File: config.mk
export PLATFORM = asap7
export DESIGN_NAME = axi_rd_arbiter
export DESIGN_NICKNAME = d
export VERILOG_FILES = /design/src/rtl/axi_rd_arb_pkg.sv /design/src/rtl/axi_rd_arbiter_rr_pick.sv /design/src/rtl/axi_rd_arbiter.sv
export SDC_FILE = /design/constraint.sdc
export NUM_CORES = 1
export LEC_CHECK = 0
export BUFFER_PORTS_ARGS = -buffer_cell BUFx2_ASAP7_75t_R
export CORE_MARGIN = 1.5
export CORE_UTILIZATION = 27
export CORNER = TC
export CTS_BUF_LIST = BUFx4_ASAP7_75t_R BUFx8_ASAP7_75t_R BUFx16f_ASAP7_75t_R
export DETAILED_ROUTE_END_ITERATION = 16
export GPL_TIMING_DRIVEN = 1
export PLACE_DENSITY = 0.64
export SYNTH_ARGS = -nofsm -noshare
export SYNTH_HDL_FRONTEND = slang
export SYNTH_HIERARCHICAL = 1
export SYNTH_MINIMUM_KEEP_SIZE = 0
export SYNTH_SLANG_ARGS = --single-unit
File: constraint.sdc
# times in ps, capacitances in fF
create_clock -name axi_aclk -period 690 [get_ports axi_aclk]
set_input_delay 138 -clock axi_aclk [delete_from_list [all_inputs] [get_ports axi_aclk]]
set_output_delay 138 -clock axi_aclk [all_outputs]
set_load 10 [all_outputs]
File: src/rtl/axi_rd_arb_pkg.sv
// Shared types and helpers for the AXI read-channel round-robin arbiter.
package axi_rd_arb_pkg;

    typedef enum logic [1:0] {
        IDLE,
        ADDR,
        DATA
    } state_t;

    localparam logic [1:0] BURST_INCR = 2'b01;

    // AXI arsize encoding for a bus of dsize bits: log2(bytes per beat).
    function automatic logic [2:0] size_of(input int unsigned dsize);
        return 3'($clog2(dsize / 8));
    endfunction

endpackage

File: src/rtl/axi_rd_arbiter_rr_pick.sv
// Combinational round-robin selector: first set request after the last winner.
module rr_pick #(
    parameter int unsigned NUM = 4,
    parameter int unsigned IW  = $clog2(NUM)
) (
    input  logic [NUM-1:0] req,
    input  logic [IW-1:0]  last,
    output logic           found,
    output logic [IW-1:0]  win
);

    always_comb begin
        int unsigned idx;
        found = 1'b0;
        win   = '0;
        idx   = 0;
        for (int unsigned k = 0; k < NUM; k++) begin
            idx = (32'(last) + 32'd1 + k) % NUM;
            if (!found && req[idx[IW-1:0]]) begin
                found = 1'b1;
                win   = idx[IW-1:0];
            end
        end
    end

endmodule

File: src/rtl/axi_rd_arbiter.sv
// Round-robin arbiter sharing one AXI4 read channel between NUM requesters.
// Optional per-requester completion counters: define AXI_RD_ARB_STATS_EN.
module axi_rd_arbiter
    import axi_rd_arb_pkg::*;
#(
    parameter int unsigned ASIZE  = 32,
    parameter int unsigned DSIZE  = 64,
    parameter int unsigned LSIZE  = 8,
    parameter int unsigned NUM    = 4,
    parameter int unsigned IDSIZE = 4
) (
    input  logic                  axi_aclk,
    input  logic                  axi_rst,
    input  logic [NUM-1:0]        req_valid,
    output logic [NUM-1:0]        req_ready,
    input  logic [NUM*ASIZE-1:0]  req_addr,
    input  logic [NUM*LSIZE-1:0]  req_len,
    output logic [NUM-1:0]        rsp_valid,
    input  logic [NUM-1:0]        rsp_ready,
    output logic [DSIZE-1:0]      rsp_data,
    output logic                  rsp_last,
    output logic                  rsp_err,
    output logic [IDSIZE-1:0]     m_arid,
    output logic [ASIZE-1:0]      m_araddr,
    output logic [LSIZE-1:0]      m_arlen,
    output logic [2:0]            m_arsize,
    output logic [1:0]            m_arburst,
    output logic                  m_arvalid,
    input  logic                  m_arready,
    input  logic [IDSIZE-1:0]     m_rid,
    input  logic [DSIZE-1:0]      m_rdata,
    input  logic [1:0]            m_rresp,
    input  logic                  m_rlast,
    input  logic                  m_rvalid,
    output logic                  m_rready,
    output logic                  busy
`ifdef AXI_RD_ARB_STATS_EN
    ,
    output logic [NUM*16-1:0]     grant_cnt
`endif
);

    localparam int unsigned IW = $clog2(NUM);

    state_t            state, state_n;
    logic [IW-1:0]     g;
    logic [IW-1:0]     last;
    logic [ASIZE-1:0]  addr_q;
    logic [LSIZE-1:0]  len_q;
    logic              found;
    logic [IW-1:0]     win;
    logic              done;

    rr_pick #(.NUM(NUM), .IW(IW)) u_pick (
        .req   (req_valid),
        .last  (last),
        .found (found),
        .win   (win)
    );

    assign m_arid    = IDSIZE'(g);
    assign m_araddr  = addr_q;
    assign m_arlen   = len_q;
    assign m_arsize  = size_of(DSIZE);
    assign m_arburst = BURST_INCR;
    assign busy      = (state != IDLE);
    assign done      = (state == DATA) && m_rvalid && rsp_ready[g] && m_rlast;

    always_ff @(posedge axi_aclk) begin
        if (axi_rst) begin
            state  <= IDLE;
            g      <= '0;
            last   <= IW'(NUM - 1);
            addr_q <= '0;
            len_q  <= '0;
        end else begin
            state <= state_n;
            if (state == IDLE && found) begin
                g      <= win;
                addr_q <= req_addr[32'(win)*ASIZE +: ASIZE];
                len_q  <= req_len[32'(win)*LSIZE +: LSIZE];
            end
            if (done) begin
                last <= g;
            end
        end
    end

    always_comb begin
        state_n   = state;
        req_ready = '0;
        m_arvalid = 1'b0;
        rsp_valid = '0;
        m_rready  = 1'b0;
        rsp_data  = '0;
        rsp_last  = 1'b0;
        rsp_err   = 1'b0;
        case (state)
            IDLE: begin
                if (found) begin
                    req_ready[win] = 1'b1;
                    state_n        = ADDR;
                end
            end
            ADDR: begin
                m_arvalid = 1'b1;
                if (m_arready) begin
                    state_n = DATA;
                end
            end
            DATA: begin
                rsp_valid[g] = m_rvalid;
                m_rready     = rsp_ready[g];
                rsp_data     = m_rdata;
                rsp_last     = m_rlast;
                // Beats are routed to the grant regardless of rid; a stray rid is flagged.
                rsp_err      = (m_rresp != 2'b00) || (m_rid != IDSIZE'(g));
                if (done) begin
                    state_n = IDLE;
                end
            end
            default: state_n = IDLE;
        endcase
    end

`ifdef AXI_RD_ARB_STATS_EN
    always_ff @(posedge axi_aclk) begin
        if (axi_rst) begin
            grant_cnt <= '0;
        end else if (done) begin
            for (int unsigned i = 0; i < NUM; i++) begin
                if (g == IW'(i) && grant_cnt[i*16 +: 16] != 16'hFFFF) begin
                    grant_cnt[i*16 +: 16] <= grant_cnt[i*16 +: 16] + 16'd1;
                end
            end
        end
    end
`endif

endmodule

# Word level (Yosys, flattened, before mapping)

Cells that the tools add are included.

Output and inout bits: 126
Register bits after elaboration: 46
Word-level logic and storage cells: 77

Shifts and indexed selects: 2
Reductions and logical operators: 17
Mux-type cells: 34
Bitwise gates (word level): 1
Order comparisons: 8
$add $sub $neg: 4
Eq/ne operators: 6

Operators with widths:

| operator                                                          | count |
|---|---|
| indexed part select 128 x 8 -> 32 bit                             | 1 |
| 2-to-1 mux 64 bit                                                 | 1 |
| indexed part select 32 x 6 -> 8 bit                               | 1 |
| less-than comparator 2 x 3 -> 1 bit, second input constant        | 6 |
| 2-to-1 mux 1 bit                                                  | 15 |
| 2-to-1 mux 2 bit                                                  | 7 |
| 2-to-1 mux 4 bit                                                  | 3 |
| binary-select mux 1 bit (select 2 bit)                            | 5 |
| logical AND 1 bit                                                 | 9 |
| != test 2 bit, second input constant                              | 3 |
| case mux 2 bit (3 select lines)                                   | 1 |
| adder 2 x 1 -> 2 bit, second input constant                       | 2 |
| adder 2 bit, second input constant                                | 2 |
| AND 4 bit                                                         | 1 |
| demux 1 bit (select 2 bit)                                        | 2 |
| greater-or-equal comparator 2 x 1 -> 1 bit, second input constant | 2 |
| != test 4 x 2 -> 1 bit                                            | 1 |
| nonzero test 2 bit                                                | 2 |
| logical NOT 1 bit                                                 | 3 |
| AND reduction 3 bit                                               | 1 |
| equality test 2 x 1 -> 1 bit, second input constant               | 1 |
| equality test 2 bit, second input constant                        | 1 |
| logical NOT 2 bit                                                 | 1 |
| logical OR 1 bit                                                  | 1 |

# Depth between registers and ports, before layout

Gate-level depths: netlist of the first run.

Depth in word-level cells: 19
Depth in mapped cells: 11
Depth with buffers taken out: 9

# Hierarchy

The synthesis of the first run kept the hierarchy.

Modules (own cells, without submodules):

| module         | times used | area each (um^2) | sequential area each (um^2) | cells an instance |
|---|---|---|---|---|
| axi_rd_arbiter | 1          | 62.009           | 13.414                      | 591 |
| rr_pick        | 1          | 1.254            | 0.000                       | 14 |

# Least setup slack after synthesis of the first run

Ideal clock, no wire load.

Path kind: in2out
From: in req_valid[2]
To: out req_ready[2]
Buffers on the path: 2
Data required time: 552.0 ps
Stages on the path: 8
Data arrival time: 359.6 ps
Setup slack: 192.4 ps
Cell sequence: INVx2 > AO22x1 > AO32x1 > AO21x2 > BUFx3 > BUFx2 > INVx1 > AND3x1

Word-level cells in the longest chain between the ends: 18
Elaborated cells between the ends (all ways): 29
Those cells by class: 2 x order compare; 20 x mux; 7 x reduce/logical

RTL lines:

| item                                                                                                                    | line                         | source |
|---|---|---|
| start: declaration                                                                                                      | axi_rd_arbiter.sv:14         | `input logic [NUM-1:0] req_valid,` |
| binary-select mux 1 bit (select 2 bit)                                                                                  | axi_rd_arbiter_rr_pick.sv:19 | `if (!found && req[idx[IW-1:0]]) begin` |
| 2-to-1 mux 1 bit (not written as such)                                                                                  | axi_rd_arbiter_rr_pick.sv:19 |  |
| 2-to-1 mux 1 bit                                                                                                        | axi_rd_arbiter_rr_pick.sv:19 |  |
| logical NOT 1 bit                                                                                                       | axi_rd_arbiter_rr_pick.sv:19 |  |
| logical AND 1 bit                                                                                                       | axi_rd_arbiter_rr_pick.sv:19 |  |
| 2-to-1 mux 1 bit                                                                                                        | axi_rd_arbiter_rr_pick.sv:19 |  |
| logical NOT 1 bit                                                                                                       | axi_rd_arbiter_rr_pick.sv:19 |  |
| logical AND 1 bit                                                                                                       | axi_rd_arbiter_rr_pick.sv:19 |  |
| (+3 left out)                                                                                                           | n/a                          |  |
| 2-to-1 mux 2 bit (*)                                                                                                    | axi_rd_arbiter_rr_pick.sv:19 |  |
| via win[0]                                                                                                              | axi_rd_arbiter.sv:51         | `logic [IW-1:0] win;` |
| less-than comparator 2 x 3 -> 1 bit (not written as such) or greater-or-equal comparator 2 x 1 -> 1 bit (tied branches) | axi_rd_arbiter.sv:101        | `req_ready[win] = 1'b1;` |
| logical AND 1 bit (not written as such)                                                                                 | axi_rd_arbiter.sv:101        |  |
| 2-to-1 mux 1 bit (not written as such)                                                                                  | axi_rd_arbiter.sv:101        |  |
| demux 1 bit (select 2 bit) (*)                                                                                          | axi_rd_arbiter.sv:101        |  |
| 2-to-1 mux 4 bit (*)                                                                                                    | axi_rd_arbiter.sv:100        | `if (found) begin` |
| 2-to-1 mux 4 bit (*)                                                                                                    | axi_rd_arbiter.sv:98         | `case (state)` |
| end: declaration                                                                                                        | axi_rd_arbiter.sv:15         | `output logic [NUM-1:0] req_ready,` |

The timed path passes the listed nets; every way through them passes the cells marked *. The select of a mux whose other input is x is not followed.

# Worst setup path in the final report of the first run

From: in req_valid[2]
To: out req_ready[3]

Same word-level chain as after synthesis.

==> metrics.txt, run 1 <==
CP endpoint kind primary output; detailed placer's ending HPWL 1.836 mm; status completed; post-synth top area share 22.68%; Routed wire per std cell 2.149 um; share of layout cells above drive strength 1 56.55%; Worst Tran Pin Value 295.4 ps; Clock Skew 4.147 ps; I/O Pins 369; Post-Place Worst Slack 155.2 ps; min cycle time layout 536.6 ps; Final Cycle Share 77.77%; syn_area_per_cell 0.1046 um^2; cts repair resizes 0; Post-DP Area 87.28 um^2; core area 231.1 um^2; crit-path max FO 23; power per cell area 3982 nW/um^2; pin count of the biggest net entering global routing 130; Clock Path Buffers 2; CTS tree done; Worst R2R Path Depth 10; HP Class register to register; FP Rows 56; Seq pwr share 29.0%; setup_tns 0 ps; static leakage 0.07663 uW; Comb power frac 58.2%; die area 335.1 um^2; post-synthesis sequential area ratio 21.20%; Worst EP arrival 399 ps; worst skew pair latency 60 ps; Non-Filler Instances 1,035; critical path class primary input to primary output; wl on M2 769 um; initial DRC count 181; CP max-delay cell AO21x2; crit path cell chain BUFx2 -> INVx2 -> AO22x1 -> AO32x1 -> AO21x2 -> BUFx3 -> AND3x1 -> BUFx2; WL final 2.224 mm; net switching power 164.4 uW; synthesis warning total 33; drc violations 0; CP Launch Type primary input; total setup buffers inserted after CTS 0; Yosys cell types 30; ys flop type DFFHQNx1; CP max stage delay 55 ps; Syn Std Cell Area 63.26 um^2; Crit path top cell by count BUFx2; design area 88.03 um^2; M3 WL 857 um; ys async rst share 0%; hold path depth 2; cell count after synthesis 605; most instantiated cells after synthesis INVx1, OA211x2, NAND2x1, AND3x1, DFFHQNx1; switch share 46.90%; H-tree Lvls 2; Setup-failing EPs final 0; CTS clk-pin slew, worst paths 29 ps; Detailed Routing Iterations Pass 1 4; M4 wire len 356 um; final setup margin 153.4 ps; Area growth, synth to finish 39.16%; most frequent cell after synthesis INVx1; synthesized flop and latch total 46; Buffers on Ports 361; cts hold-fix bufs 0; Buf+Inv Stages, Crit Path 4; cts bufs inserted 5; DIE HEIGHT 18.31 um; Slew Limit Fails 0; routed via count 6,489; ranking of synthesized cells by area OA211x2, DFFHQNx1, NAND2x1; RSZ-0062 raised after global routing no; gr ovfl total 0; placed cells 1,027; CTS Sinks 46; Critical Path RT 552 ps; n_diodes 0; Internal Power 186.1 uW; peak supply drop 1.054 mV; Die Width 18.31 um; Final ANT Viol Nets 0; max cap viols 0; Initial Utilization 27.38%; global-route wire length before repair 3.267 mm; Crit path max-delay family buffers and inverters; global placer's final weighted congestion 0.5391; endpoints failing hold 0; Critical Path Stages 8; post-synth top area cell OA211x2; Root Driver BUFx4; vias per std cell 6.270; Slew headroom 7.701%; NumNets Final 1,165; number of global-route vias before repair 6,014; Fmax 1863 MHz; worst hold margin 70.26 ps; clock power share 12.8%; Global Route Usage Sum 7.595%
-- metrics by stage --
stage	util [%]	power [uW]
2_1_floorplan	-	271.8
3_3_place_gp	37.77	309.5
3_5_place_dp	37.77	310.0
4_1_cts	38.10	353.3
5_1_grt	38.10	363.7
6_report	38.10	350.6
-- placed cells by master (no fill, tap or decap) --
cell        n
AND2x2      5
AND3x1     71
AND4x1      7
AO211x2     2
AO21x2      1
AO221x1     1
AO22x1      2
AO32x1      2
AOI211x1    2
AOI21x1     2
BUFx10      1
BUFx2     361
BUFx3       7
BUFx4       5
DFFHQNx1   45
DFFHQNx2    1
INVx1     132
INVx2       7
INVx3       1
INVx6       1
NAND2x1    83
OA211x2   123
OA21x2      1
OA31x2      1
OAI21x1    41
OR2x2       3
OR3x1       4
OR4x1       1
OR5x1       1
TIEHIx1     3
TIELOx1     4
XNOR2x2     2
-- power groups by stage --
| stage | logic, uW | clock network, uW | registers [uW] |
|---|---|---|---|
| finish | 204 | 44.9 | 102 |
| global route | 213 | 48.7 | 102 |
| CTS | 205 | 46.3 | 102 |
| detailed placement | 205 | 0 | 105 |
| global placement | 205 | 0 | 105 |
| floorplan | 170 | 0 | 102 |
-- cell type report --
| class | count | area (um^2) |
|---|---|---|
| Clock buffer | 5 | 0.5103 |
| Clock inverter | 3 | 0.2479 |
| Fill cell | 1259 | 143.0 |
| Inverter | 138 | 6.124 |
| Multi-Input combinational cell | 355 | 37.02 |
| Sequential cell | 46 | 13.43 |
| Tap cell | 112 | 3.266 |
| Tie cell | 7 | 0.3062 |
| Timing Repair Buffer | 369 | 27.13 |
-- state kept, by name, summed over array words and instances, names as in the netlist --
register,count
g,2
last,2
m_araddr,32
m_arlen,8
state,2
-- path summary, 6_finish.rpt --
kind | start | endpoint | slack, ps
setup / recovery | req_valid[2] | req_ready[3] | 153
hold / removal | last[1] | last[1] | 70
setup reg to reg | last[0] | m_araddr[3] | 197
hold reg to reg | last[1] | last[1] | 70
-- tightest hold or removal path, delay by kind of cell, from the launching register on --
kind,cells,cell delay (ps)
DFF,1,57
AOI/OAI and AO/OA,1,9
and+or+nand+nor,1,22
-- routing by layer --
layer	GRT usage, %	up-vias	part of all wire [%]
M1	-	2645	-
M4	5.987	187	16
M3	12.39	506	39
M5	4.972	0	11
M6	0	0	0
M7	0	-	0
M2	14.71	3151	35
-- kinds of logic after synthesis --
logic type / Yosys count / synth area share, %
buf+inv: 202 / 20.14
other cells: 2 / 0.1383
compound gates: 178 / 33.58
flops: 46 / 21.20
xor+xnor: 2 / 0.5070
simple gates: 175 / 24.43
No activity file was read; power rests on OpenSTA's default activity.
==> inputs of run 2 (changes only) <==
==> constraint.sdc (replaced) <==
# times in ps, capacitances in fF
create_clock -name axi_aclk -period 556 [get_ports axi_aclk]
set_input_delay 111.2 -clock axi_aclk [delete_from_list [all_inputs] [get_ports axi_aclk]]
set_output_delay 111.2 -clock axi_aclk [all_outputs]
set_load 10 [all_outputs]
==> metrics.txt, run 2 (synthesis gave the netlist of run 1 again) <==
worst r2r src last[0]; worst skew pair latency 59 ps; Initial Utilization 27.38%; setup_tns 0 ps; RSZ-0062 raised after global routing no; Hold Path Sink state[0]; CP Launch Type register; critical path class register to primary output; cts repair resizes 0; endpoints failing hold 0; Critical Path Stages 5; CP endpoint kind primary output; Slew Limit Fails 0; global placer's final weighted congestion 0.5336; CTS Sinks 46; global-route wire length before repair 3.298 mm; HP Class primary input to register; Final ANT Viol Nets 0; Root Driver BUFx4; most frequent cells in the layout BUFx2, INVx1, OA211x2; hold path depth 2; I/O Pins 369; clock power share 14.4%; max FFs per register 32; peak supply drop 1.162 mV; net switching power 202.4 uW; Critical Path RT 445 ps; share of layout cells above drive strength 1 56.55%; beginning of the critical path state[0]; max cap viols 0; min cycle time layout 467.5 ps; post-layout util 38.31%; Clock Skew 2.857 ps; Worst Tran Pin Value 183.9 ps; Buffers on Ports 361; drc violations 0; routed via count 6,425; cts hold-fix bufs 0; static leakage 0.07754 uW; power per cell area 5013 nW/um^2; Internal Power 241.3 uW; Fmax 2139 MHz; crit path cell chain AND3x1 -> NAND2x1 -> OR2x2 -> INVx2 -> BUFx2; n_diodes 0; CP max stage delay 114 ps; core area 231.1 um^2; NumNets Final 1,165; total setup buffers inserted after CTS 0; Crit path max-delay family simple AND/OR/NAND/NOR gates; Worst R2R End m_araddr[9]; CTS tree done; number of global-route vias before repair 6,025; Setup-failing EPs final 0; H-tree Lvls 2; Reg2Reg Setup Slack 138 ps; vias per std cell 6.208; Buf+Inv Stages, Crit Path 2; Final Cycle Share 84.08%; FP Rows 56; Clock Path Buffers 2; CP max-delay cell DFFHQNx2; die area 335.1 um^2; min-delay src axi_rst; CTS clk-pin slew, worst paths 27 ps; initial DRC count 179; gr ovfl total 0; Seq pwr share 28.4%; Comb power frac 57.2%; status completed; Area growth, synth to finish 39.94%; Routed wire per std cell 2.169 um; Slew headroom 42.53%; Worst EP arrival 356 ps; DIE HEIGHT 18.31 um; most common cell after layout, fill and taps aside BUFx2; crit-path max FO 34; WL final 2.245 mm; Die Width 18.31 um; pin count of the biggest net entering global routing 149; Worst R2R Path Depth 10; Global Route Usage Sum 7.696%; detailed placer's ending HPWL 1.836 mm; switch share 45.61%; cts bufs inserted 5; Detailed Routing Iterations Pass 1 3
[run 2: power groups by stage]
| stage | sequential (uW) | combinational [uW] | clock, uW |
|---|---|---|---|
| floorplan | 127 | 211 | 0 |
| global placement | 130 | 255 | 0 |
| detailed placement | 130 | 256 | 0 |
| CTS | 126 | 256 | 66.4 |
| global route | 127 | 265 | 69.2 |
| finish | 126 | 254 | 63.7 |
[run 2: per-layer routing]
| layer | routed length [um] | vias to the layer above | track usage (%) |
|---|---|---|---|
| M7 | 0 | - | 0 |
| M6 | 0 | 0 | 0 |
| M5 | 247 | 0 | 5.256 |
| M4 | 379 | 207 | 6.286 |
| M3 | 866 | 488 | 12.22 |
| M2 | 751 | 3085 | 14.92 |
| M1 | - | 2645 | - |
[run 2: metrics by stage]
stage / cells / total power (uW) / cell area [um^2] / setup slack [ps] / hold WS, ps
floorplan: 610 / 337.3 / 63.48 / 112.0 / 66.46
global placement: 1027 / 385.1 / 87.57 / 103.4 / 68.07
detailed placement: 1027 / 386.0 / 87.57 / 102.5 / 67.71
CTS: 1035 / 448.6 / 88.53 / 85.86 / 57.13
global route: 1035 / 460.7 / 88.53 / 69.64 / 55.81
finish: 1035 / 443.8 / 88.53 / 88.50 / 60.20
[run 2: area by class of cell]
class                           instances  area [um^2]
Fill cell                            1261        142.5
Multi-Input combinational cell        355        37.02
Timing Repair Buffer                  369        27.43
Sequential cell                        46        13.43
Inverter                              138        6.124
Tap cell                              112        3.266
Clock buffer                            7       0.8602
Tie cell                                7       0.3062
Clock inverter                          1       0.1021
[run 2: worst max-delay path by stage]
stage / slack, ps / end
after floorplan: 112 / req_ready[2]
after global placement: 103 / req_ready[0]
after detailed placement: 102 / req_ready[0]
after CTS: 86 / req_ready[0]
after global routing: 70 / req_ready[0]
final: 88 / req_ready[0]
==> inputs of run 3 (changes only) <==
--- a/config.mk
+++ b/config.mk
@@ -5,6 +5,7 @@
 export SDC_FILE = /design/constraint.sdc
 export NUM_CORES = 1
 export LEC_CHECK = 0
+export ABC_AREA = 1
 export BUFFER_PORTS_ARGS = -buffer_cell BUFx2_ASAP7_75t_R
 export CORE_MARGIN = 1.5
 export CORE_UTILIZATION = 27
==> constraint.sdc (replaced) <==
# times in ps, capacitances in fF
create_clock -name axi_aclk -period 450 [get_ports axi_aclk]
set_input_delay 90 -clock axi_aclk [delete_from_list [all_inputs] [get_ports axi_aclk]]
set_output_delay 90 -clock axi_aclk [all_outputs]
set_load 10 [all_outputs]
==> metrics.txt, run 3 <==
Detailed Routing Iterations Pass 1 4; share of layout cells above drive strength 1 63.20%; DIE HEIGHT 18.47 um; Post-Place Worst Slack 6.449 ps; post-synth top area share 25.76%; worst skew pair latency 58 ps; Global Route Usage Sum 8.185%; max FFs per register 32; most frequent cells in the layout BUFx2, OA21x2, AND3x1; n_diodes 0; most frequent cell after synthesis OA21x2; NumNets Final 1,175; M3 WL 984 um; Buf+Inv Stages, Crit Path 3; synthesized flop and latch total 46; crit path cell chain INVx3 -> XNOR2x2 -> OAI21x1 -> NAND2x2 -> NOR2x2 -> NAND2x2 -> OR2x6 -> INVx4 -> NOR2x2 -> NAND2x2 -> NOR2x1 -> BUFx6f; critical path class register to primary output; Worst EP arrival 372 ps; most common cell after layout, fill and taps aside BUFx2; Root Driver BUFx4; syn_area_per_cell 0.1076 um^2; number of global-route vias before repair 6,402; min cycle time layout 462.4 ps; CP Launch Type register; post-layout util 39.70%; ys flop type DFFHQNx1; worst hold margin 55.22 ps; Top Layer Used M5; Routed wire per std cell 2.344 um; Clock Skew 2.876 ps; pin count of the biggest net entering global routing 81; endpoints failing hold 0; global placer's final weighted congestion 0.5436; # fillers 1,300; drc violations 0; ys async rst share 0%; ranking of synthesized cells by area OA21x2, DFFHQNx1, AND3x1; peak supply drop 2.050 mV; FP Rows 56; post-synthesis sequential area ratio 20.77%; cts bufs inserted 5; global-route wire length before repair 3.537 mm; crit-path max FO 5; CP max stage delay 63 ps; initial DRC count 211; final setup margin -12.38 ps; RSZ-0062 raised after global routing yes; Worst Tran Pin Value 146.5 ps; routed via count 6,577; die area 341.0 um^2; H-tree Lvls 2; gr ovfl total 0; Clock Path Buffers 2; cts hold-fix bufs 0; Initial Utilization 27.66%; vias per std cell 6.300; Fmax 2163 MHz; wl on M2 819 um; Die Width 18.47 um; Yosys cell types 27; M4 wire len 363 um; synthesis warning total 33; most instantiated cells after synthesis OA21x2, AND3x1, INVx1, AOI21x1, NOR2x1; Final Cycle Share 102.8%; Setup-failing EPs final 4; static leakage 0.08787 uW; multi-input logic area 42.56 um^2; FF+latch area 13.43 um^2; Buffers on Ports 361; core area 233.5 um^2; Final ANT Viol Nets 0; HP Class primary input to register; Syn Std Cell Area 64.59 um^2; Slew Limit Fails 0; failing checks setup timing; status finished, violations left; WL final 2.447 mm; Area growth, synth to finish 43.52%; Critical Path RT 360 ps; Crit path max-delay family simple AND/OR/NAND/NOR gates; detailed placer's ending HPWL 2.032 mm; cell count after synthesis 600; CTS Sinks 46; Crit path top cell by count NAND2x2; CP endpoint kind primary output; CP max-delay cell DFFHQNx1; post-synth top area cell OA21x2; CTS tree done; power per cell area 6673 nW/um^2; Final Power 618.6 uW; I/O Pins 369; CTS clk-pin slew, worst paths 26 ps; max cap viols 0; Slew headroom 54.20%
run 3: logic make-up after synthesis:
family / Yosys count / synth area share, %
buf+inv: 128 / 13.48
other cells: 2 / 0.1354
compound gates: 264 / 42.14
simple gates: 156 / 22.46
xor+xnor: 4 / 1.016
flops: 46 / 20.77
run 3: timing repair:
action / 4_1_cts / 5_1_grt
pin swaps: 7 / 9
setup buffers: 4 / 4
resized for setup: 20 / 6
cloned: 1 / 0
setup endpoints to repair: 4 / 13
run 3: metal layers:
metal	up-vias	global-route usage, %
M1	2665	-
M2	3202	16.09
M3	498	14.04
M4	212	5.287
M5	0	5.397
M6	0	0
M7	-	0
run 3: layout make-up:
type                            instances  area share (%)
Inverter                               63           3.303
Timing Repair Buffer                  384           31.71
Clock buffer                            5          0.5505
Tap cell                              112           3.523
Tie cell                                7          0.3303
Sequential cell                        46           14.49
Timing Repair inverter                  1         0.06291
Multi-Input combinational cell        424           45.91
Clock inverter                          2          0.1258
run 3: final timing paths:
path         slack [ps]         start  cells past startpoint      endpoint
max                 -12       last[0]                     12  req_ready[0]
min reg2reg          66  m_araddr[15]                      2  m_araddr[15]
min                  55     m_arready                      3      state[1]
max reg2reg          18       last[0]                     15   m_araddr[0]
run 3: power breakdown:
| group | leakage [uW] | total, uW | switching (uW) | internal, uW |
|---|---|---|---|---|
| clock network | 0.000699 | 61.6 | 40.1 | 21.5 |
| registers | 0.0105 | 166 | 14.3 | 152 |
| logic | 0.0767 | 391 | 240 | 151 |
run 3: worst register-to-register path, delay by kind of cell, from the launching register on:
family,cells,stage delay (ps)
buffers and inverters,6,126
flip-flops,1,63
AND/OR/NAND/NOR,3,45
XOR/XNOR,1,42
AO/OA/AOI/OAI,5,142
run 3: metrics by stage:
stage / setup TNS (ps) / instances / cell area (um^2)
2_1_floorplan: 0 / 605 / 64.81
3_3_place_gp: 0 / 1028 / 90.57
3_5_place_dp: 0 / 1028 / 90.57
4_1_cts: -61.04 / 1040 / 92.09
5_1_grt: -109.8 / 1044 / 92.70
6_report: -42.69 / 1044 / 92.70
